===== config.mk =====
export PLATFORM = asap7
export DESIGN_NAME = mul8_shift_add
export DESIGN_NICKNAME = d
export VERILOG_FILES = /design/src/rtl/mul8_pkg.sv /design/src/rtl/adder8bit.sv /design/src/rtl/mul8_shift_add.sv
export SDC_FILE = /design/constraint.sdc
export NUM_CORES = 1
export LEC_CHECK = 0
export ABC_AREA = 1
export BUFFER_PORTS_ARGS = -buffer_cell BUFx2_ASAP7_75t_R
export CORE_UTILIZATION = 40
export CORNER = BC
export DETAILED_ROUTE_END_ITERATION = 10
export PLACE_DENSITY = 0.63
export SYNTH_ARGS = -nofsm -noshare
export SYNTH_HDL_FRONTEND = slang
export SYNTH_SLANG_ARGS = --single-unit

===== constraint.sdc =====
# times in ps, capacitances in fF
create_clock -name clk -period 360 [get_ports clk]
set_clock_uncertainty 10 [all_clocks]
set_input_delay 108 -clock clk [delete_from_list [all_inputs] [get_ports clk]]
set_output_delay 108 -clock clk [all_outputs]
set_load 5 [all_outputs]

===== src/rtl/mul8_pkg.sv =====
// Shared types and constants for the sequential shift-and-add multiplier.
// The operand width is fixed by the adder8bit datapath.
package mul8_pkg;

  typedef enum logic [1:0] {
    IDLE = 2'd0,
    CALC = 2'd1,
    DONE = 2'd2
  } mul_state_t;

  localparam int         OP_W      = 8;
  localparam int         PROD_W    = 16;
  localparam logic [2:0] LAST_STEP = 3'd7;

endpackage


===== src/rtl/adder8bit.sv =====
// 8-bit ripple-carry adder: the lab datapath adder reused by the multiplier.
module adder8bit (
  input  logic [7:0] A,
  input  logic [7:0] B,
  input  logic       Cin,
  output logic [7:0] Sum,
  output logic       Cout
);

  logic [8:0] carry_s;

  assign carry_s[0] = Cin;

  for (genvar i = 0; i < 8; i++) begin : g_fa
    assign Sum[i]       = A[i] ^ B[i] ^ carry_s[i];
    assign carry_s[i+1] = (A[i] & B[i]) | (carry_s[i] & (A[i] ^ B[i]));
  end

  assign Cout = carry_s[8];

endmodule


===== src/rtl/mul8_shift_add.sv =====
// Sequential 8x8 unsigned multiplier: one adder8bit step per cycle over
// eight cycles, with valid/ready handshakes on the operand and product sides.
module mul8_shift_add
  import mul8_pkg::*;
(
  input  logic                clk,
  input  logic                rst_n,
  input  logic                in_valid,
  output logic                in_ready,
  input  logic [OP_W-1:0]     a,
  input  logic [OP_W-1:0]     b,
  output logic                out_valid,
  input  logic                out_ready,
  output logic [PROD_W-1:0]   product
);

  mul_state_t        state_r;
  logic [OP_W-1:0]   m_r;
  logic [PROD_W-1:0] p_r;
  logic [2:0]        cnt_r;

  logic [OP_W-1:0]   addend_s;
  logic [OP_W-1:0]   sum_s;
  logic              cout_s;

  // Upper half of P is the accumulator; Q[0] selects whether M is added.
  assign addend_s = p_r[0] ? m_r : 8'h00;

  adder8bit u_adder (
    .A    (p_r[PROD_W-1:OP_W]),
    .B    (addend_s),
    .Cin  (1'b0),
    .Sum  (sum_s),
    .Cout (cout_s)
  );

  assign in_ready  = (state_r == IDLE);
  assign out_valid = (state_r == DONE);
  assign product   = p_r;

  // Handshake FSM and shift-and-add datapath registers.
  always_ff @(posedge clk or negedge rst_n) begin
    if (!rst_n) begin
      state_r <= IDLE;
      m_r     <= 8'h00;
      p_r     <= 16'h0000;
      cnt_r   <= 3'd0;
    end else begin
      case (state_r)
        IDLE: begin
          if (in_valid) begin
            m_r     <= a;
            p_r     <= {8'h00, b};
            cnt_r   <= 3'd0;
            state_r <= CALC;
          end else begin
            state_r <= IDLE;
          end
        end
        CALC: begin
          // The 17-bit {Cout, Sum, Q} shifted right keeps the carry in P.
          p_r   <= {cout_s, sum_s, p_r[OP_W-1:1]};
          cnt_r <= cnt_r + 3'd1;
          if (cnt_r == LAST_STEP) begin
            state_r <= DONE;
          end else begin
            state_r <= CALC;
          end
        end
        DONE: begin
          if (out_ready) begin
            state_r <= IDLE;
          end else begin
            state_r <= DONE;
          end
        end
        default: begin
          state_r <= IDLE;
        end
      endcase
    end
  end

endmodule

* After elaboration in Yosys (flattened, before gate mapping)
Cells that the tools add are included.
** Word-level totals
- Bits in registers :: 29
- Latch bits :: 0
- Bits in writable memories :: 0
- Memory bits (read-only) :: 0
- Bits of input ports :: 20
- Output and inout port bits :: 18
- Word-level logic and storage cells :: 59
- Memories :: 0
** Cells by class
- Add/subtract/negate cells :: 1
- $mul :: 0
- Div/mod/pow operators :: 0
- $lt $le $gt $ge :: 0
- Eq/ne operators :: 4
- Shifts and indexed selects :: 0
- Multiplexer cells :: 9
- Bitwise operators :: 37
- Reductions and logical operators :: 4
** Operators by type and width (count)
- $pmux W16 S2 :: 1
- $mux W16 :: 1
- $and A1 B1 Y1 :: 15
- $xor A1 B1 Y1 :: 15
- $mux W8 :: 1
- $or A1 B1 Y1 :: 7
- $pmux W2 S3 :: 1
- $pmux W3 S2 :: 1
- $mux W2 :: 2
- $reduce_and A2 Y1 :: 2
- $add A3 B1 Y3 const B :: 1
- $eq A3 B3 Y1 const B :: 1
- $mux W3 :: 1
- $eq A2 B1 Y1 const B :: 1
- $eq A2 B2 Y1 const B :: 1
- $logic_not A2 Y1 :: 1
- $ne A2 B2 Y1 const B :: 1
- $reduce_bool A2 Y1 :: 1
- $mux W1 :: 1

* Longest topological paths before layout
Gate-level depths: netlist of run 1.
- Depth in word-level cells :: 17
- Gate-level depth with buffers :: 16
- Gate-level depth less buffers :: 15

* Cells and area by module
From an unflattened synthesis of run 1, not the netlist that was laid out.
** Unflattened totals
- Cell total of the unflattened synthesis :: 200
- Area total of the unflattened synthesis :: 27.425 um^2
** By module, submodules not included
- mul8_shift_add :: times used 1, cells an instance 176, area an instance 24.626 um^2, sequential area each 10.993 um^2
- adder8bit :: times used 1, cells an instance 24, area an instance 2.799 um^2, sequential area each 0.000 um^2

* Worst setup path before layout of run 1
No wires, ideal clock.
- Path type :: register -> register
- Start point :: reg p_r[8] (netlist: product[8])
- End point :: reg p_r[14] (netlist: product[14])
- Setup time :: 15.6 ps
- Data arrival time :: 304.5 ps
- Data required time :: 334.4 ps
- Slack :: 30.0 ps
- Cell stages (with the launch flop) :: 16
- Buffers on the path :: 0
- Clock period less this slack :: 330.0 ps
- Cells stage by stage :: DFFASRHQNx1 INVx1 NAND2x1 FAx1 INVx1 FAx1 INVx1 FAx1 INVx1 FAx1 INVx1 FAx1 INVx1 FAx1 FAx1 OAI22x1
** Between the ends
- Longest elaborated chain between the ends :: 15
** RTL lines
- from (decl) :: line mul8_shift_add.sv:19 : logic [PROD_W-1:0] p_r;
- from (signal assigned) :: line mul8_shift_add.sv:53 : p_r <= {8'h00, b};
- from (signal assigned) :: line mul8_shift_add.sv:62 : p_r <= {cout_s, sum_s, p_r[OP_W-1:1]};
- $and A1 B1 Y1 (2 in a row) :: line adder8bit.sv:16 : assign carry_s[i+1] = (A[i] & B[i]) | (carry_s[i] & (A[i] ^ B[i]));
- $or A1 B1 Y1 :: line adder8bit.sv:16
- $and A1 B1 Y1 :: line adder8bit.sv:16
- $or A1 B1 Y1 :: line adder8bit.sv:16
- $and A1 B1 Y1 :: line adder8bit.sv:16
- $or A1 B1 Y1 :: line adder8bit.sv:16
- $and A1 B1 Y1 :: line adder8bit.sv:16
- $or A1 B1 Y1 :: line adder8bit.sv:16
- $and A1 B1 Y1 :: line adder8bit.sv:16
- $or A1 B1 Y1 :: line adder8bit.sv:16
- $and A1 B1 Y1 :: line adder8bit.sv:16
- $or A1 B1 Y1 :: line adder8bit.sv:16
- $xor A1 B1 Y1 :: line adder8bit.sv:15 : assign Sum[i] = A[i] ^ B[i] ^ carry_s[i];
- $pmux W16 S2 :: line mul8_shift_add.sv:49 : case (state_r)
Every way passes these cells.
A chain may end at the register's enable or synchronous reset.

* Final worst setup path of run 1
- Start point :: reg m_r[0]
- End point :: reg p_r[14] (netlist: product[14])
** Between the ends
- Longest elaborated chain between the ends :: 16
** RTL lines
- from (decl) :: line mul8_shift_add.sv:18 : logic [OP_W-1:0] m_r;
- from (signal assigned) :: line mul8_shift_add.sv:45 : m_r <= 8'h00;
- from (signal assigned) :: line mul8_shift_add.sv:52 : m_r <= a;
- $mux W8 :: line mul8_shift_add.sv:27 : assign addend_s = p_r[0] ? m_r : 8'h00;
- $and A1 B1 Y1 (2 in a row) :: line adder8bit.sv:16
- $or A1 B1 Y1 :: line adder8bit.sv:16
- $and A1 B1 Y1 :: line adder8bit.sv:16
- $or A1 B1 Y1 :: line adder8bit.sv:16
- $and A1 B1 Y1 :: line adder8bit.sv:16
- $or A1 B1 Y1 :: line adder8bit.sv:16
- $and A1 B1 Y1 :: line adder8bit.sv:16
- $or A1 B1 Y1 :: line adder8bit.sv:16
- $and A1 B1 Y1 :: line adder8bit.sv:16
- $or A1 B1 Y1 :: line adder8bit.sv:16
- $and A1 B1 Y1 :: line adder8bit.sv:16
- $or A1 B1 Y1 :: line adder8bit.sv:16
- $xor A1 B1 Y1 :: line adder8bit.sv:15
- $pmux W16 S2 :: line mul8_shift_add.sv:49
Every way passes these cells.

==> results of run 1 <==
-- area by class of cell --
cell class / instances / area, µm² / share of cell area, %
sequential: 29 / 10.99 / 37.18
multi-input combinational: 96 / 10.80 / 36.54
timing repair buffer: 39 / 2.872 / 9.714
clock buffer: 8 / 0.5832 / 1.972
tie: 29 / 1.268 / 4.290
inverter: 29 / 1.414 / 4.783
tap: 56 / 1.633 / 5.523
-- flip-flops by register name, summed over array words and instances (netlist names) --
name     count
product     16
cnt_r        3
m_r          8
state_r      2
-- Yosys cell counts, drive strengths merged --
cell type,count,area (µm²)
OAI21,25,2.916
OR2,6,0.5249
OAI22,3,0.4374
INV,29,1.414
XNOR2,1,0.1604
NAND2,19,2.070
AND3,8,0.6998
AOI21,4,0.4666
AO21,9,0.8748
FA,7,1.429
NOR2,12,1.050
DFFASRHQN,29,10.99
TIEHI,1,0.04374
AND2,2,0.1750
BUF,7,1.064
-- routing by layer --
| layer | vias to the layer above | share of wire [%] |
|---|---|---|
| M7 | - | 0 |
| M1 | 591 | - |
| M4 | 28 | 9.1 |
| M5 | 0 | 5.5 |
| M6 | 0 | 0 |
| M3 | 90 | 44 |
| M2 | 857 | 41 |
-- cells in the final DEF (no fill, tap or decap), types with 6 or more instances in the layout --
cell,instances
OR2x2_ASAP7_75t_R,6
AND3x1_ASAP7_75t_R,8
INVx1_ASAP7_75t_R,21
OAI21x1_ASAP7_75t_R,25
DFFASRHQNx1_ASAP7_75t_R,29
NAND2x1_ASAP7_75t_R,12
INVx2_ASAP7_75t_R,7
NAND2x2_ASAP7_75t_R,7
BUFx2_ASAP7_75t_R,45
NOR2x1_ASAP7_75t_R,12
TIEHIx1_ASAP7_75t_R,29
FAx1_ASAP7_75t_R,7
AO21x2_ASAP7_75t_R,6
-- power by group --
part | switching [mW] | internal (mW) | leakage, nW
Combinational | 0.281 | 0.196 | 9.76
Clock | 0.0403 | 0.0292 | 0.348
Sequential | 0.0507 | 0.205 | 3.32
-- critical path, cell delays in order, from the launching register on --
cell and delay, ps:
DFFASRHQNx1_ASAP7_75t_R 53, NOR2x1_ASAP7_75t_R 13, NAND2x1_ASAP7_75t_R 13, FAx1_ASAP7_75t_R 17
INVx1_ASAP7_75t_R 12, FAx1_ASAP7_75t_R 16, INVx1_ASAP7_75t_R 12, FAx1_ASAP7_75t_R 17
INVx1_ASAP7_75t_R 12, FAx1_ASAP7_75t_R 17, INVx1_ASAP7_75t_R 12, FAx1_ASAP7_75t_R 17
INVx1_ASAP7_75t_R 12, FAx1_ASAP7_75t_R 25, FAx1_ASAP7_75t_R 42, OAI22x1_ASAP7_75t_R 13
-- cell families (layout without fill, tap and decap cells) --
group	Yosys count	in the layout	synth area share [%]
DFF	29	29	45.20
xor gates and xnor gates	1	1	0.6595
AOI/OAI and AO/OA	41	41	19.30
other	1	29	0.1799
buffers and inverters	36	76	10.19
adders and majority gates	7	7	5.875
and+or+nand+nor	47	47	18.59
-- final timing paths --
check,endpoint,slack [ps],start
max,product[14],32,m_r[0]
min,product[15],27,product[15]
max reg2reg,product[14],32,m_r[0]
min reg2reg,product[15],27,product[15]
max in group asynchronous,cnt_r[0],245,rst_n
min in group asynchronous,product[12],74,rst_n
-- through the flow --
| step | util [%] | cells | cell area (µm²) | power [mW] |
|---|---|---|---|---|
| finish | 50.65 | 286 | 29.57 | 0.8018 |
| global route | 50.65 | 286 | 29.57 | 0.8354 |
| CTS | 50.65 | 286 | 29.57 | 0.8079 |
| detailed placement | 49.65 | 278 | 28.99 | 0.7404 |
| global placement | 49.65 | 278 | 28.99 | 0.7378 |
| floorplan | - | 190 | 25.54 | 0.6801 |
==> parameters.txt, run 1 <==
Parameter                              Value

Run status
  Result of the run    completed

Synth
  Gate count of the mapped netlist    roughly 160
  Synthesis warning total    1
  Synth Register Bits    29
  Syn Area/Cell    0.1501 µm²
  Post-synthesis instance area    24.32 µm²
  Library cells used by synthesis    22
  Portion of the post-synthesis area used by sequential elements    a little under half

CTS
  CTS tree    done
  CTS Buf Count    5
  TritonCTS Sinks    29
  Root buffer selected by CTS    BUFx2_ASAP7_75t_R
  Clk pin slew, worst setup/hold paths    just under 20 ps
  Setup Buffers After CTS    0
  Clock latency on the worst-skew pair    between 30 and 40 ps
  Number of gates resized after cts    0
  Maximum clock insertion buffer count    2
  Number of buffers added to fix hold violations after cts    0
  Depth of the CTS H-tree    2

Setup path
  Worst R2R Path Depth    15
  WS Path Type    reg -> reg
  Nature of the critical path endpoint    flip-flop
  Critical path startpoint category    flip-flop
  Required time worst endpoint    ~370 ps
  Worst Path Arrival    340 ps
  Worst Path Max Fanout    3

Timing
  Count of final setup violators    0
  Unrepaired setup endpoints after global routing    no
  Max frequency    a little over 3000 MHz
  Max-slew headroom    a little over half
  Transition time at the pin with the least slew margin    between 100 and 150 ps
  Number of hold violations in the final report    0
  Final period utilization    91.10%
  Hold slack final    between 20 and 30 ps
  Total negative setup slack    0 ps
  Minimum clock period after layout    ~330 ps
  Fin. max-slew vios    0
  Min setup slack post-route    between 30 and 40 ps

Routing
  Number of DRC markers in iteration 0    60
  Number of vias per cell    approximately 5.5
  Routed wire length    ~420 µm
  Detailed-routed wire length on M3    between 150 and 200 µm
  Post-route DRC    0
  Number of routed nets with antenna violations    0
  Length of the first detailed-routing pass in iterations    2
  Total M4 wirelength after detailed routing    between 30 and 40 µm
  Post-route M2 wirelength    around 170 µm
  Total via count after detailed routing    ~1600
  Routed wirelength normalized by instance count    approximately 1.5 µm

Placed design
  Worst setup slack before clock tree synthesis    approximately 33 ps
  Routability cong.    between 0.5 and 0.6
  Post-DP HPWL    about 310 µm
  Count of input and output buffers    37

GRT
  GRT Util Overall    roughly 5.7%
  Most used routing layer in global routing    M2
  M2 Use GR    a little over an eighth
  Vias in the first global route    between 1000 and 1500
  Global-route M4 utilization    around 2.4%
  First-pass GRT wire length    ~700 µm
  Pin count of the biggest net entering global routing    30
  Leftover overflow at the end of global routing    0
  Global Route M3 Usage    10.01%

Die
  Number of placed I/O pins    38
  Starting Density    41.66%
  Vertical die dimension    9.797 µm
  CORE AREA    approximately 58 µm²
  Die area    ~96 µm²
  Standard-cell rows    28
  Die outline width    9.797 µm

Min path
  Hold path depth    1
  Type of the most critical hold path    reg -> reg

Cells and area
  Final net count    approximately 260
  Diode insertion count for antenna repair    0
  Relative area change from synthesis to final layout    21.58%
  Filler instances    around 370
  Fraction of final layout cells sized beyond drive strength 1    33.48%

Pwr
  Maximum ir drop on the vdd rail    slightly above 4 mV
  Cell leakage power    approximately 13 nW
  Ratio of total power to cell area    27120 nW/µm²

Run
  Count of maximum capacitance violations    0
No activity file was read; power rests on OpenSTA's default activity.
==> run 2: changes to the inputs <==
--- a/config.mk
+++ b/config.mk
@@ -10,7 +10,10 @@
 export CORE_UTILIZATION = 40
 export CORNER = BC
 export DETAILED_ROUTE_END_ITERATION = 10
+export GPL_TIMING_DRIVEN = 0
 export PLACE_DENSITY = 0.63
 export SYNTH_ARGS = -nofsm -noshare
 export SYNTH_HDL_FRONTEND = slang
+export SYNTH_HIERARCHICAL = 1
+export SYNTH_MINIMUM_KEEP_SIZE = 0
 export SYNTH_SLANG_ARGS = --single-unit
==> run 2 against run 1 <==
The flow now finishes with violations (negative setup slack). Worst hold slack improved by 0.090 ps. Clock power up 47%. Critical endpoint unchanged. Utilization is 0.86 points higher. Power rose by 18%. Combinational power grew 25%. Final area increased by 16%. Cell count is 16% higher. Sequential power shrank 2%.
==> parameters.txt, run 2 <==
Parameter                              Value

Run status
  Result of the run    finished with violations
  Failing checks    negative setup slack

CTS
  Maximum clock insertion buffer count    2 (unchanged)
  Clk pin slew, worst setup/hold paths    21 ps (about the same)
  CTS Buf Count    5 (unchanged)
  CTS tree    done
  Number of buffers added to fix hold violations after cts    0 (unchanged)
  TritonCTS Sinks    29 (unchanged)
  Root buffer selected by CTS    BUFx2_ASAP7_75t_R
  Depth of the CTS H-tree    2 (unchanged)
  Clock latency on the worst-skew pair    36 ps (about the same)

Cells and area
  Most common library cell in the layout ignoring fill and taps    BUFx2_ASAP7_75t_R
  Fraction of final layout cells sized beyond drive strength 1    31.50% (-2.0 points)
  Final net count    300 (+17%)
  Number of flip-flops in the largest register    16 (unchanged)
  Relative area change from synthesis to final layout    24.88%
  Commonest non-fill, non-tap cells in the layout    42 x BUFx2_ASAP7_75t_R, 39 x INVx1_ASAP7_75t_R, 29 x DFFASRHQNx1_ASAP7_75t_R, 29 x TIEHIx1_ASAP7_75t_R, 28 x OAI21x1_ASAP7_75t_R
  Count of non-filler cells in the finished layout    333 (+16%)
  Diode insertion count for antenna repair    0 (unchanged)

Synth
  Portion of synthesized cell area occupied by the leading cell type    40.09% (-5.1 points)
  Most area-consuming cells after synthesis    DFFASRHQNx1_ASAP7_75t_R 40%, OAI21x1_ASAP7_75t_R 12%, INVx1_ASAP7_75t_R 6.7%, NAND2x1_ASAP7_75t_R 6.1%, FAx1_ASAP7_75t_R 6.0%
  Synth Register Bits    29 (unchanged)
  Synthesis warning total    33 (+32)
  Synth async-reset ratio    100.0% (unchanged)
  Cell types with the highest counts after synthesis    42 x INVx1_ASAP7_75t_R, 29 x DFFASRHQNx1_ASAP7_75t_R, 28 x OAI21x1_ASAP7_75t_R
  Gate count of the mapped netlist    200 (+23%)
  Syn Area/Cell    0.1371 µm² (-8.7%)
  Most area-hungry cell type in the Yosys netlist    DFFASRHQNx1_ASAP7_75t_R
  Post-synthesis instance area    27.43 µm² (+13%)
  Main synth FF type    DFFASRHQNx1_ASAP7_75t_R
  Library cells used by synthesis    25 (+14%)
  Library cell with the highest instance count after synthesis    INVx1_ASAP7_75t_R
  Portion of the post-synthesis area used by sequential elements    40.09% (-5.1 points)

Pwr
  Portion of total power attributed to combinational logic    62.9% (+3.4 points)
  Ratio of total power to cell area    27670 nW/µm² (+2.0%)
  Sequential group share of total power    26.4% (-5.4 points)
  Share of total power in the clock network    10.8% (+2.1 points)
  Net switching share of the total power    49.00% (+2.6 points)
  Internal power contribution    0.4833 mW (+12%)
  Net switching power of the design    0.4644 mW (+25%)
  Cell leakage power    16.72 nW (+25%)
  Maximum ir drop on the vdd rail    5.659 mV (+36%)

Placed design
  Worst setup slack before clock tree synthesis    -28.35 ps (-61.36 ps)
  Total instance count after detailed placement    324 (+17%)
  Post-DP HPWL    347.5 µm (+11%)
  Routability cong.    0.5119 (+1.3%)
  Count of input and output buffers    36 (-2.7%)

Min path
  Type of the most critical hold path    reg -> reg

Setup path
  Nature of the critical path endpoint    flip-flop
  Critical path startpoint category    flip-flop
  Worst Path Arrival    388 ps (+48 ps)
  Required time worst endpoint    373 ps (about the same)
  Maximum cell stage delay along the critical path    45 ps (-8 ps)
  WS Path Type    reg -> reg
  Worst Path Max Fanout    2 (-1)
  Chain of cells forming the critical path    BUFx6f > NOR2x2 > FAx1 > INVx3 > FAx1 > INVx3 > FAx1 > INVx3 > FAx1 > INVx3 > FAx1 > INVx3 > FAx1 > INVx3 > FAx1 > INVx3 > FAx1 > INVx3 > INVx2 > OAI22x1
  CP max-delay cell    FAx1_ASAP7_75t_R

GRT
  Pin count of the biggest net entering global routing    30 (unchanged)
  Vias in the first global route    1732 (+17%)
  First-pass GRT wire length    768 µm (+10%)
  Leftover overflow at the end of global routing    0 (unchanged)
  GRT Util Overall    5.646% (-0.098 points)

Die
  Starting Density    41.25% (-0.41 points)
  Vertical die dimension    10.28 µm (+4.9%)
  Standard-cell rows    30 (+7.1%)
  Die outline width    10.28 µm (+4.9%)
  CORE AREA    66.48 µm² (+14%)
  Die area    105.7 µm² (+10%)
  Number of placed I/O pins    38 (unchanged)

Timing
  Minimum clock period after layout    375.0 ps (+46.99 ps)
  Final period utilization    104.2% (+13 points)
  Number of hold violations in the final report    0 (unchanged)
  Min setup slack post-route    -14.96 ps (-46.99 ps)
  Transition time at the pin with the least slew margin    98.92 ps (-49.70 ps)
  Max frequency    2667 MHz (-13%)
  Max-slew headroom    69.09% (+16 points)
  Count of final setup violators    1 (+1)
  Fin. max-slew vios    0 (unchanged)
  Unrepaired setup endpoints after global routing    yes

Routing
  Length of the first detailed-routing pass in iterations    4 (+2)
  Routed wire length    455 µm (+9.1%)
  Total via count after detailed routing    1735 (+11%)
  Number of DRC markers in iteration 0    29 (-52%)
  Routed wirelength normalized by instance count    1.366 µm (-6.3%)
  Number of vias per cell    5.210 (-4.8%)
  Post-route DRC    0 (unchanged)
  Number of routed nets with antenna violations    0 (unchanged)

Run
  Count of maximum capacitance violations    0 (unchanged)
-- run 2: cell types whose count changed after synthesis, moves of 4 or more --
cell                 change
INVx3_ASAP7_75t_R       +17
AO21x2_ASAP7_75t_R       -6
INVx1_ASAP7_75t_R       +21
NAND2x2_ASAP7_75t_R      -4
NAND2x1_ASAP7_75t_R      +7
NOR2x1_ASAP7_75t_R       +5
OR2x2_ASAP7_75t_R        -5
NAND3x1_ASAP7_75t_R      +7
INVx2_ASAP7_75t_R        -6
OAI22x1_ASAP7_75t_R      +6
AND3x1_ASAP7_75t_R       -8
-- run 2: power by group through the flow --
| stage | Combinational [mW] | Sequential [mW] | Clock, mW |
|---|---|---|---|
| floorplan | 0.512 | 0.248 | 0 |
| global placement | 0.586 | 0.251 | 0 |
| detailed placement | 0.590 | 0.252 | 0 |
| CTS | 0.599 | 0.249 | 0.105 |
| global route | 0.624 | 0.254 | 0.108 |
| finish | 0.596 | 0.250 | 0.102 |
-- run 2: final timing paths --
| kind | startpoint | end | slack (ps) | cells after the start |
|---|---|---|---|---|
| setup / recovery | product[0] | product[14] | -15 | 20 |
| hold / removal | product[14] | product[14] | 27 | 1 |
| setup reg to reg | product[0] | product[14] | -15 | 20 |
| hold reg to reg | product[14] | product[14] | 27 | 1 |
| max in group asynchronous | rst_n | product[12] | 245 | 1 |
| min in group asynchronous | rst_n | product[3] | 76 | 1 |
-- run 2: cells by family (layout without fill, tap and decap cells) --
kind of cell	count (synthesis)	in the layout	synth area share, %
fa+ha+maj	8	8	5.954
other cells	2	30	0.3190
flops	29	29	40.09
simple gates	51	51	18.98
xor+xnor	1	1	0.5848
compound gates	40	40	17.92
buf+inv	69	114	16.16
-- run 2: worst max-delay path, delay by kind of cell (launching register included) --
kind	cells	cell delay [ps]
compound gates	1	10
fa+ha+maj	8	200
buf+inv	10	86
flops	1	44
simple gates	1	8
-- run 2: stage by stage --
stage / util (%) / hold slack, ps / power (mW) / setup TNS [ps] / cell area [µm²]
global route: 51.51 / 29.51 / 0.9867 / -29.95 / 34.25
floorplan: - / 26.29 / 0.7603 / -14.70 / 28.68
global placement: 49.71 / 27.03 / 0.8370 / -28.76 / 33.05
detailed placement: 49.71 / 27.73 / 0.8419 / -28.35 / 33.05
finish: 51.51 / 27.48 / 0.9477 / -14.96 / 34.25
CTS: 51.40 / 27.90 / 0.9533 / -28.22 / 34.18
-- run 2: what timing repair did --
action,in CTS,in global routing
endpoints found under the setup margin,2,3
pin swaps,8,7
setup buffers,1,0
resized for setup,4,2
-- run 2: layout make-up --
class | count | area, µm²
Tap cell | 60 | 1.750
Multi-Input combinational cell | 100 | 12.03
Tie cell | 30 | 1.312
Sequential cell | 29 | 10.99
Fill cell | 410 | 32.24
Buffer | 7 | 1.079
Timing Repair Buffer | 37 | 2.712
Inverter | 62 | 3.470
Clock buffer | 8 | 0.9040
-- run 2: metal layers --
metal	GRT usage [%]	vias to the layer above	routed length (µm)
M1	-	683	-
M2	13.01	958	191
M3	10.52	63	218
M4	1.796	31	20
M5	2.414	0	24
M6	0	0	0
M7	0	-	0
==> run 3: changes to the inputs <==
--- a/config.mk
+++ b/config.mk
@@ -10,8 +10,11 @@
 export CORE_UTILIZATION = 40
 export CORNER = BC
 export DETAILED_ROUTE_END_ITERATION = 10
+export GPL_ROUTABILITY_DRIVEN = 0
 export GPL_TIMING_DRIVEN = 0
 export PLACE_DENSITY = 0.63
+export RECOVER_POWER = 25
+export REMOVE_ABC_BUFFERS = 1
 export SYNTH_ARGS = -nofsm -noshare
 export SYNTH_HDL_FRONTEND = slang
 export SYNTH_HIERARCHICAL = 1
==> run 3 against run 2 <==
The run still ends with negative setup slack unresolved. Clock-buffer cell count down 1. Sequential cell count stayed put. Worst setup slack better by 1.3 ps. Largest power group unchanged.
==> parameters.txt, run 3 (synthesis gave the netlist of run 2 again) <==
Parameter                              Value

Cells and area
  Diode insertion count for antenna repair    0 (unchanged)
  Commonest non-fill, non-tap cells in the layout    43 x BUFx2_ASAP7_75t_R, 41 x INVx1_ASAP7_75t_R, 29 x DFFASRHQNx1_ASAP7_75t_R, 29 x TIEHIx1_ASAP7_75t_R, 28 x OAI21x1_ASAP7_75t_R
  Relative area change from synthesis to final layout    20.95%
  Fraction of final layout cells sized beyond drive strength 1    28.73% (-2.8 points)
  Footprint of the flip-flops and latches    10.99 µm² (unchanged)
  Filler instances    392 (-4.4%)
  Most common library cell in the layout ignoring fill and taps    BUFx2_ASAP7_75t_R
  Count of non-filler cells in the finished layout    328 (-1.5%)
  Final design area excluding fillers    33.17 µm² (-3.2%)
  Final net count    296 (-1.3%)
  Multi-input gate area    11.91 µm² (-0.97%)
  Number of flip-flops in the largest register    16 (unchanged)

GRT
  First-pass GRT wire length    766 µm (-0.26%)
  Pin count of the biggest net entering global routing    30 (unchanged)
  Vias in the first global route    1760 (+1.6%)
  GRT Util Overall    5.590% (-0.056 points)
  Leftover overflow at the end of global routing    0 (unchanged)

CTS
  Maximum clock insertion buffer count    2 (unchanged)
  CTS Buf Count    5 (unchanged)
  CTS tree    done
  Clock latency on the worst-skew pair    36 ps (about the same)
  Clk pin slew, worst setup/hold paths    19 ps (-2 ps)
  Root buffer selected by CTS    BUFx2_ASAP7_75t_R
  TritonCTS Sinks    29 (unchanged)
  Depth of the CTS H-tree    2 (unchanged)

Setup path
  Slack of the worst reg-to-reg path    -14 ps (about the same)
  Worst Path Arrival    385 ps (-3 ps)
  Nature of the critical path endpoint    flip-flop
  WS Path Type    reg -> reg
  Worst Path Max Fanout    2 (unchanged)
  Origin of the worst setup path    product[0]
  Required time worst endpoint    371 ps (about the same)
  Launch instance of the worst register-to-register path    product[0]
  Critical path startpoint category    flip-flop

Timing
  Number of hold violations in the final report    0 (unchanged)
  Transition time at the pin with the least slew margin    127.0 ps (+28.07 ps)
  Unrepaired setup endpoints after global routing    yes
  Minimum clock period after layout    373.6 ps (-1.327 ps)
  Max-slew headroom    60.32% (-8.8 points)
  Count of final setup violators    1 (unchanged)
  Fin. max-slew vios    0 (unchanged)
  Min setup slack post-route    -13.63 ps (+1.327 ps)
  Max frequency    2676 MHz (+0.36%)
  Final period utilization    103.8% (-0.37 points)

Run status
  Result of the run    finished with violations
  Failing checks    negative setup slack

Pwr
  PnR Total Power    0.9029 mW (-4.7%)
  Ratio of total power to cell area    27220 nW/µm² (-1.6%)
  Maximum ir drop on the vdd rail    5.331 mV (-5.8%)
  Cell leakage power    15.35 nW (-8.2%)

Routing
  Routed wire length    445 µm (-2.2%)
  Total via count after detailed routing    1725 (-0.58%)
  Number of DRC markers in iteration 0    6 (-79%)
  Routed wirelength normalized by instance count    1.357 µm (-0.71%)
  Post-route DRC    0 (unchanged)
  Length of the first detailed-routing pass in iterations    3 (-1)
  Number of vias per cell    5.259 (+0.94%)
  Number of routed nets with antenna violations    0 (unchanged)

Die
  Die outline width    10.28 µm (unchanged)
  Standard-cell rows    30 (unchanged)
  CORE AREA    66.48 µm² (unchanged)
  Die area    105.7 µm² (unchanged)
  Vertical die dimension    10.28 µm (unchanged)
  Starting Density    41.25% (unchanged)
  Number of placed I/O pins    38 (unchanged)

Placed design
  Post-DP HPWL    338.2 µm (-2.7%)
  Total instance count after detailed placement    319 (-1.5%)
  Count of input and output buffers    37 (+2.8%)
  Placed instance area    32.35 µm² (-2.1%)

Min path
  Type of the most critical hold path    reg -> reg
  Beginning of the worst hold path    product[11]

Run
  Count of maximum capacitance violations    0 (unchanged)
-- run 3: where the power goes --
group	total, mW	switching, mW	internal (mW)
Combinational	0.567	0.355	0.212
Sequential	0.261	0.0593	0.202
Clock	0.0745	0.0399	0.0346
-- run 3: repair_timing --
item / CTS / global route
hold endpoints to repair: 0 / 0
endpoints found under the setup margin: 3 / 1
pin swaps: 2 / 1
hold buffers: 0 / 0
resized for setup: 1 / 0
setup buffers: 2 / 0
-- run 3: per-stage QoR --
step | setup slack, ps | utilization [%] | hold slack [ps] | TNS, ps
2_1_floorplan | -35.90 | - | 26.29 | -44.37
3_3_place_gp | -55.15 | 48.27 | 27.11 | -97.38
3_5_place_dp | -54.39 | 48.66 | 27.77 | -95.71
4_1_cts | -14.15 | 49.89 | 27.82 | -14.15
5_1_grt | -32.04 | 49.89 | 29.32 | -32.04
6_report | -13.63 | 49.89 | 27.41 | -13.63
-- run 3: final cells by class --
type                       count  share of cell area [%]
tie                           30                   3.956
timing repair buffer          40                   9.451
tap                           60                   5.275
inverter                      62                   10.42
sequential                    29                   33.14
multi-input combinational    100                   35.91
clock buffer                   7                   1.846
-- run 3: final timing paths --
check	endpoint	cells after the start
worst min register to register	product[11]	1
worst max-delay path	product[14]	19
worst min-delay path	product[11]	1
min in group asynchronous	product[13]	1
worst max register to register	product[14]	19
max in group asynchronous	cnt_r[0]	1
-- run 3: critical path, stage by stage, from the launching register on --
cell                     delay [ps]
DFFASRHQNx1_ASAP7_75t_R          49
NOR2x1_ASAP7_75t_R               15
FAx1_ASAP7_75t_R                 24
INVx3_ASAP7_75t_R                 8
FAx1_ASAP7_75t_R                 22
INVx3_ASAP7_75t_R                 8
FAx1_ASAP7_75t_R                 22
INVx3_ASAP7_75t_R                 8
FAx1_ASAP7_75t_R                 22
INVx3_ASAP7_75t_R                 8
FAx1_ASAP7_75t_R                 22
INVx3_ASAP7_75t_R                 8
FAx1_ASAP7_75t_R                 22
INVx3_ASAP7_75t_R                 8
FAx1_ASAP7_75t_R                 22
INVx3_ASAP7_75t_R                 9
FAx1_ASAP7_75t_R                 45
INVx3_ASAP7_75t_R                11
INVx3_ASAP7_75t_R                 5
OAI22x1_ASAP7_75t_R              10
-- run 3: layer usage --
metal  wire length (µm)  global-route usage, %
M7                    0                      0
M6                    0                      0
M5                   27                  2.843
M4                   22                  1.684
M3                  215                  10.75
M2                  179                  12.19
